### config.mk
export PLATFORM = ihp-sg13g2
export DESIGN_NAME = i2s_tx_sequencer
export DESIGN_NICKNAME = d
export VERILOG_FILES = /design/src/rtl/i2s_tx_sequencer.sv
export SDC_FILE = /design/constraint.sdc
export NUM_CORES = 1
export LEC_CHECK = 0
export BUFFER_PORTS_ARGS = -buffer_cell sg13g2_buf_2
export CAP_MARGIN = 20
export CORE_MARGIN = 30
export CORE_UTILIZATION = 35
export CTS_CLUSTER_DIAMETER = 80
export DETAILED_ROUTE_END_ITERATION = 7
export PLACE_DENSITY_LB_ADDON = 0.15
export SLEW_MARGIN = 20
export SYNTH_ARGS = -nofsm -noshare
export SYNTH_HDL_FRONTEND = slang
export SYNTH_SLANG_ARGS = --single-unit
### constraint.sdc
create_clock -name clk -period 1.1 [get_ports clk]
set_input_delay 0.11 -clock clk [delete_from_list [all_inputs] [get_ports clk]]
set_output_delay 0.11 -clock clk [all_outputs]
set_load 0.005 [all_outputs]
### src/rtl/i2s_tx_sequencer.sv
`default_nettype none
// ============================================================================
//  Module      : i2s_tx_sequencer
//  Description : I2S transmit frame sequencer. Drives bit clock, word select
//                and serial data from a half-bit-period enable. Accepts stereo
//                pairs over valid/ready into a one-pair holding buffer, flags
//                underrun, and starts/stops only on frame boundaries.
//  Revision    : 1.0 - initial release
// ============================================================================
module i2s_tx_sequencer #(
    parameter int SAMPLE_WIDTH = 16
) (
    input  logic                    clk,
    input  logic                    rst_n,
    input  logic                    bclk_en,
    input  logic                    enable,
    input  logic                    s_valid,
    output logic                    s_ready,
    input  logic [SAMPLE_WIDTH-1:0] s_left,
    input  logic [SAMPLE_WIDTH-1:0] s_right,
    output logic                    i2s_bclk,
    output logic                    i2s_lrclk,
    output logic                    i2s_sdata,
    output logic                    busy,
    output logic                    underrun
);

    localparam int FW = 2 * SAMPLE_WIDTH;
    localparam int BW = $clog2(FW);

    localparam logic [BW-1:0] c_LAST  = BW'(FW - 1);
    localparam logic [BW-1:0] c_LR_LO = BW'(SAMPLE_WIDTH - 1);
    localparam logic [BW-1:0] c_LR_HI = BW'(FW - 2);

    localparam logic [0:0] c_S_IDLE = 1'b0;
    localparam logic [0:0] c_S_RUN  = 1'b1;

    logic [0:0]              r_state;
    logic [BW-1:0]           r_bidx;
    logic [FW-1:0]           r_shift;
    logic [SAMPLE_WIDTH-1:0] r_hold_l;
    logic [SAMPLE_WIDTH-1:0] r_hold_r;
    logic                    r_full;
    logic                    r_bclk;
    logic                    r_lrclk;
    logic                    r_sdata;
    logic                    r_busy;
    logic                    r_underrun;

    logic                    w_xfer;
    logic                    w_rise;
    logic                    w_fall;
    logic                    w_at_last;
    logic                    w_start;
    logic                    w_stop;
    logic                    w_adv;
    logic                    w_load;
    logic [BW-1:0]           w_bidx_nxt;
    logic                    w_lr_nxt;

    assign w_xfer     = s_valid & ~r_full;
    assign w_rise     = (r_state == c_S_RUN) & bclk_en & ~r_bclk;
    assign w_fall     = (r_state == c_S_RUN) & bclk_en &  r_bclk;
    assign w_at_last  = (r_bidx == c_LAST);
    // A frame starts either from idle on the first enabled tick, or back to
    // back at the end of the last bit while still enabled.
    assign w_start    = ((r_state == c_S_IDLE) & bclk_en & enable)
                      | (w_fall & w_at_last & enable);
    assign w_stop     = w_fall & w_at_last & ~enable;
    assign w_adv      = w_fall & ~w_at_last;
    assign w_load     = w_start & r_full;
    assign w_bidx_nxt = r_bidx + BW'(1);
    // Word select leads each channel MSB by one bit period.
    assign w_lr_nxt   = (w_bidx_nxt >= c_LR_LO) && (w_bidx_nxt <= c_LR_HI);

    assign s_ready   = ~r_full;
    assign i2s_bclk  = r_bclk;
    assign i2s_lrclk = r_lrclk;
    assign i2s_sdata = r_sdata;
    assign busy      = r_busy;
    assign underrun  = r_underrun;

    // Holding buffer: a frame-start load empties it; a transfer fills it.
    // Both in one cycle is impossible because the load needs full=1.
    always_ff @(posedge clk or negedge rst_n) begin
        if (!rst_n) begin
            r_full   <= 1'b0;
            r_hold_l <= '0;
            r_hold_r <= '0;
        end else begin
            if (w_load) begin
                r_full <= 1'b0;
            end else if (w_xfer) begin
                r_full <= 1'b1;
            end
            if (w_xfer) begin
                r_hold_l <= s_left;
                r_hold_r <= s_right;
            end
        end
    end

    // Frame state machine, bit index, shift register and line drivers.
    always_ff @(posedge clk or negedge rst_n) begin
        if (!rst_n) begin
            r_state <= c_S_IDLE;
            r_bidx  <= '0;
            r_shift <= '0;
            r_bclk  <= 1'b0;
            r_lrclk <= 1'b0;
            r_sdata <= 1'b0;
            r_busy  <= 1'b0;
        end else begin
            if (w_rise) begin
                r_bclk <= 1'b1;
            end
            if (w_fall) begin
                r_bclk <= 1'b0;
            end
            if (w_start) begin
                // Bit 0 is never in the word-select window since W >= 2.
                r_state <= c_S_RUN;
                r_busy  <= 1'b1;
                r_bidx  <= '0;
                r_lrclk <= 1'b0;
                if (r_full) begin
                    r_shift <= {r_hold_l, r_hold_r};
                    r_sdata <= r_hold_l[SAMPLE_WIDTH-1];
                end else begin
                    r_shift <= '0;
                    r_sdata <= 1'b0;
                end
            end else if (w_adv) begin
                // Shifting left keeps the current bit at the MSB position.
                r_bidx  <= w_bidx_nxt;
                r_shift <= {r_shift[FW-2:0], 1'b0};
                r_sdata <= r_shift[FW-2];
                r_lrclk <= w_lr_nxt;
            end else if (w_stop) begin
                r_state <= c_S_IDLE;
                r_busy  <= 1'b0;
                r_bidx  <= '0;
                r_lrclk <= 1'b0;
                r_sdata <= 1'b0;
            end
        end
    end

    // One-cycle underrun pulse on a frame start with an empty buffer.
    always_ff @(posedge clk or negedge rst_n) begin
        if (!rst_n) begin
            r_underrun <= 1'b0;
        end else begin
            r_underrun <= w_start & ~r_full;
        end
    end

endmodule
`default_nettype wire

==> Word-level counts from Yosys, hierarchy flattened <==
Cells that the tools add are included.
Widths: inputs -> output; s select.
{ "word_totals": {"regBits": 74, "input_bits": 37, "output_inout_bits": 6, "word_cells": 58} }
{ "op_classes": {"n_addsub": 1, "n_lt_le_gt_ge": 2, "n_eq_ne": 2, "mux": 18, "bitwise_logic": 18, "reduce_logical": 7} }
{ "ops": {"columns": ["op", "count"], "rows": [
  ["$mux 31", 3],
  ["$mux 5", 3],
  ["$and 1x1->1", 12],
  ["$mux 1", 12],
  ["$reduce_bool 2->1", 4],
  ["$add 5x1->5 const B", 1],
  ["$eq 5x5->1 const B", 1],
  ["$ge 5x4->1 const B", 1],
  ["$le 5x5->1 const B", 1],
  ["$not 1->1", 5],
  ["$reduce_bool 3->1", 1],
  ["$ne 2x2->1 const B", 1],
  ["$reduce_and 2->1", 1],
  ["$logic_and 1x1->1", 1],
  ["$or 1x1->1", 1]
]} }

==> Longest topological paths before layout <==
{ "depth": {"word_depth": 7, "ltp_mapped": 7, "mapped_depth_nobuf": 4} }

==> Least setup slack after synthesis <==
OpenSTA, ideal clock, no wires.
{ "synth_timing": {"path_type": "reg-to-reg", "from": "reg r_bidx[2]", "to": "reg r_shift[11]", "setup_time_ps": 127, "t_arrival_ps": 859, "required_time_ps": 973, "setup_slack_ps": 114, "stages_incl_launch_ff": 8, "n_path_buf": 3, "synth_period_minus_slack_ps": 986, "cell_sequence": "dfrbpq_1 and4_1 buf_8 a21o_2 buf_8 buf_16 nor2_2 nor3_2"} }
{ "synth_between": {"elab_chain_len": 5, "word_cells_on_any_way": 8, "classes_between": "eq/ne (1); mux (1); bitwise (5); reduce/logical (1)"} }
{ "synth_rtl": {"columns": ["item", "line_no", "text"], "rows": [
  ["start: declaration", "39", "logic [BW-1:0] r_bidx;"],
  ["start signal: assignment", "135", "r_bidx <= w_bidx_nxt;"],
  ["$eq 5x5->1 (*)", "64", "assign w_at_last = (r_bidx == c_LAST);"],
  ["$and 1x1->1 (2 in a row)", "68", "| (w_fall & w_at_last & enable);"],
  ["$or 1x1->1", "68", null],
  ["$mux 31 / $reduce_bool 2->1 (equally long branches)", null, null],
  ["end signal: assignment", "127", "r_shift <= {r_hold_l, r_hold_r};"],
  ["end signal: assignment", "136", "r_shift <= {r_shift[FW-2:0], 1'b0};"],
  ["end: declaration", "40", "logic [FW-1:0] r_shift;"]
]} }
Mark *: on every way between the ends. The rest lies on a longest branch, timed or not.
A chain may end at the register's enable or synchronous reset.

==> Final worst setup path <==
{ "layout_timing": {"from": "reg r_bidx[0]", "to": "reg r_full"} }
{ "layout_between": {"elab_chain_len": 6, "word_cells_on_any_way": 7, "classes_between": "eq/ne (1); mux (1); bitwise (4); reduce/logical (1)"} }
{ "layout_rtl": {"columns": ["item", "line_no", "text"], "rows": [
  ["$eq 5x5->1 (*)", "64", null],
  ["$and 1x1->1 (*) (2 in a row)", "68", null],
  ["$or 1x1->1 (*)", "68", null],
  ["$and 1x1->1 (*)", "71", "assign w_load = w_start & r_full;"],
  ["$mux 1 / $reduce_bool 2->1 (equally long branches)", null, null],
  ["end signal: assignment", "87", "r_full <= 1'b0;"],
  ["end signal: assignment", "92", "r_full <= 1'b0;"],
  ["end signal: assignment", "94", "r_full <= 1'b1;"],
  ["end: declaration", "43", "logic r_full;"]
]} }
Marks and branches as above.

==> results by group <==
STA
  • Final Critical Period: 1030 ps
  • Fin Setup TNS: 0 ps
  • Final hold vios: 0
  • Worst hold slack: 34.6 ps
  • Worst Skew: 5.01 ps
  • Max frequency: 0.968 GHz
  • Worst-Margin Slew: 198 ps
  • Max Transition Viols Final: 0
  • Max-fanout violation count: 1
  • RSZ-0062 raised after global routing: false
  • Rel. slew slack: 0.921
  • Fin crit share: 0.939
  • Final setup violation count: 0

Yosys
  • Count leader, synth: dfrbpq_1
  • #FFs+latches synth: 74
  • Post-Syn Instances: ~310
  • Area leader, netlist: dfrbpq_1
  • Synth unique cells: 27
  • Post-synthesis sequential area ratio: 0.548
  • Post-synth top flop: dfrbpq_1
  • Synth area leaders: dfrbpq_1 (55%), mux2_1 (9.0%), a21oi_1 (7.5%)
  • Syn avg cell area: 21.2 µm²
  • Synth Cell Area: 6620 µm²
  • Yosys Warn Count: 1
  • Post-synth top area share: 0.548
  • Syn_nets: 350
  • Top cells by count, synth: dfrbpq_1 (74), a21oi_1 (55), mux2_1 (33)

Place
  • Port bufs: 42
  • Final GP Congestion: approximately 0.5
  • Post-DP HPWL: 8810 µm

Die
  • Initial Utilization: 0.354
  • Num tapcells: 0
  • Die Wd: 198 µm
  • Die area: 39000 µm²
  • Io pins: between 40 and 50
  • Die height: 198 µm
  • Core region area: about 19000 µm²
  • FP Rows: 36

Route
  • Via count: between 2000 and 3000
  • DRC: 0
  • Final WL: 11800 µm
  • ANT nets after route: 0
  • Average wire per standard cell: 26.3 µm
  • Starting DRT DRC Count: 92
  • Drt first pass iters: 4
  • Avg Vias per Cell: roughly 5.7
  • Max Used Layer: Metal4
  • Metal2 Wirelength: 6250 µm
  • Metal4 wire len: 132 µm
  • Routed length on Metal3: between 5000 and 6000 µm

Power and ir drop
  • Leakage: 0.712 µW
  • Pwr Total: about 8500 µW
  • Peak VDD IR: between 7000 and 8000 µV
  • Pwr dens: ~1000 nW/µm²

CTS
  • CTS Buf Count: 17
  • Setup bufs post-CTS: 0
  • CTS tree: done
  • Sink Count: 74
  • Worst skew pair latency: 330 ps
  • H-tree lvl count: 4
  • Clock-pin slew on the worst setup and hold paths: 30 ps
  • Clock buffer depth: 2
  • CTS root buf: buf_4

Global routing
  • Largest net degree at the start of global routing: 17
  • Congestion Overflow GR: 0
  • Tot GR Track Use: 0.0430
  • Antenna violations before repair: 0
  • First-pass GRT wire length: approximately 19000 µm
  • Vias in the first global route: 2982

Worst setup path
  • Critical Path Sink Type: flop
  • Reg2reg end: r_full
  • Endpoint arrival time on the critical path: 1250 ps
  • Startpoint Class: flop
  • CP required: between 1000 and 1500 ps
  • FF-to-FF path depth: 5
  • CP endpoint: r_full
  • Crit path max fanout: 8
  • Setup slack, reg-to-reg: between 60 and 70 ps
  • Crit path kind: flop to flop
  • Reg2reg start: r_bidx[0]
  • Critical path startpoint: r_bidx[0]

Cells and area
  • Final net count: 480
  • Ant. Diodes: 0
  • Area growth syn-to-layout: 23.7%
  • Fill cells: approximately 1100
  • Fraction of layout cells with a size suffix above 1: 0.376

Hold path
  • Hold depth: 4
  • Hold/Removal Path Class: primary input to flop

Status
  • Status: complete, but fails checks
  • Violated checks: fanout limit

Job
  • Max-cap viol count: 0
-- sequential cells by signal (all words and copies together), names as in the netlist --
signal and flops:
i2s_sdata 1, r_full 1, i2s_bclk 1, r_hold_l 16, underrun 1, r_shift 31
i2s_lrclk 1, busy 1, r_bidx 5, r_hold_r 16
-- worst max-delay path: stages (launching register included) --
cell and delay [ps]:
dfrbpq_1 220, and4_2 210, a22oi_1 100, buf_4 120, buf_2 140, mux2_1 130
-- cell usage in the layout (no fill, tap or decap), types with 8 or more instances in the layout --
cell           count
dfrbpq_1          73
buf_2             62
a21oi_1           55
dlygate4sd3_1     34
mux2_1            33
nor2_2            30
nor3_2            30
buf_1             25
buf_8             21
inv_1             13
buf_4             12
o21ai_1            9
a21oi_2            9
nand2_1            8
-- kinds of logic (layout without fill, tap and decap cells) --
kind of cell,after synthesis,after routing,share of synthesized area
mux,33,33,0.0904
compound gates,79,79,0.119
xor+xnor,2,2,0.00438
buf+inv,33,167,0.0715
simple gates,92,92,0.167
flops,74,74,0.548
-- metrics by stage --
step / cell area (µm²) / setup WS [ps] / std cells / util
2_1_floorplan: 6620 / 114 / 313 / -
3_3_place_gp: 7200 / 70.8 / 389 / 0.385
3_5_place_dp: 7200 / 41.5 / 390 / 0.386
4_1_cts: 8180 / 21.6 / 447 / 0.438
5_1_grt: 8190 / 7.58 / 447 / 0.439
6_report: 8190 / 66.8 / 447 / 0.439
-- worst min-delay path by stage --
stage	start	slack, ps	endpoint
2_1_floorplan	rst_n	210	busy
3_3_place_gp	s_left[15]	270	r_hold_l[15]
6_report	bclk_en	30	r_bidx[4]
4_1_cts	bclk_en	7	r_bidx[4]
3_5_place_dp	s_left[15]	280	r_hold_l[15]
5_1_grt	bclk_en	20	r_bidx[4]
-- what timing repair did --
item	4_1_cts	5_1_grt
resized for setup	0	4
hold buffers	34	0
hold endpoints to repair	34	0
setup endpoints to repair	0	18
-- layout make-up --
type / instances / area (µm²) / share of cell area
Clock buffer: 17 / 392 / 0.0478
Clock inverter: 6 / 32.7 / 0.00399
Inverter: 7 / 38.1 / 0.00465
Multi-Input combinational cell: 206 / 2530 / 0.308
Sequential cell: 74 / 3630 / 0.443
Timing Repair Buffer: 137 / 1580 / 0.192
-- where the power goes --
part	switching, µW	total (µW)	internal, µW
combinational	669	1550	883
clock	729	1840	1110
sequential	361	5070	4710
total	1760	8460	6700
-- metal layers --
layer   up-vias  track usage
Metal3       15       0.0717
Metal4        0     0.000340
Metal5        -            0
Metal1     1418            -
Metal2     1130        0.103
Note: power is estimated with default switching activity, not from simulation.
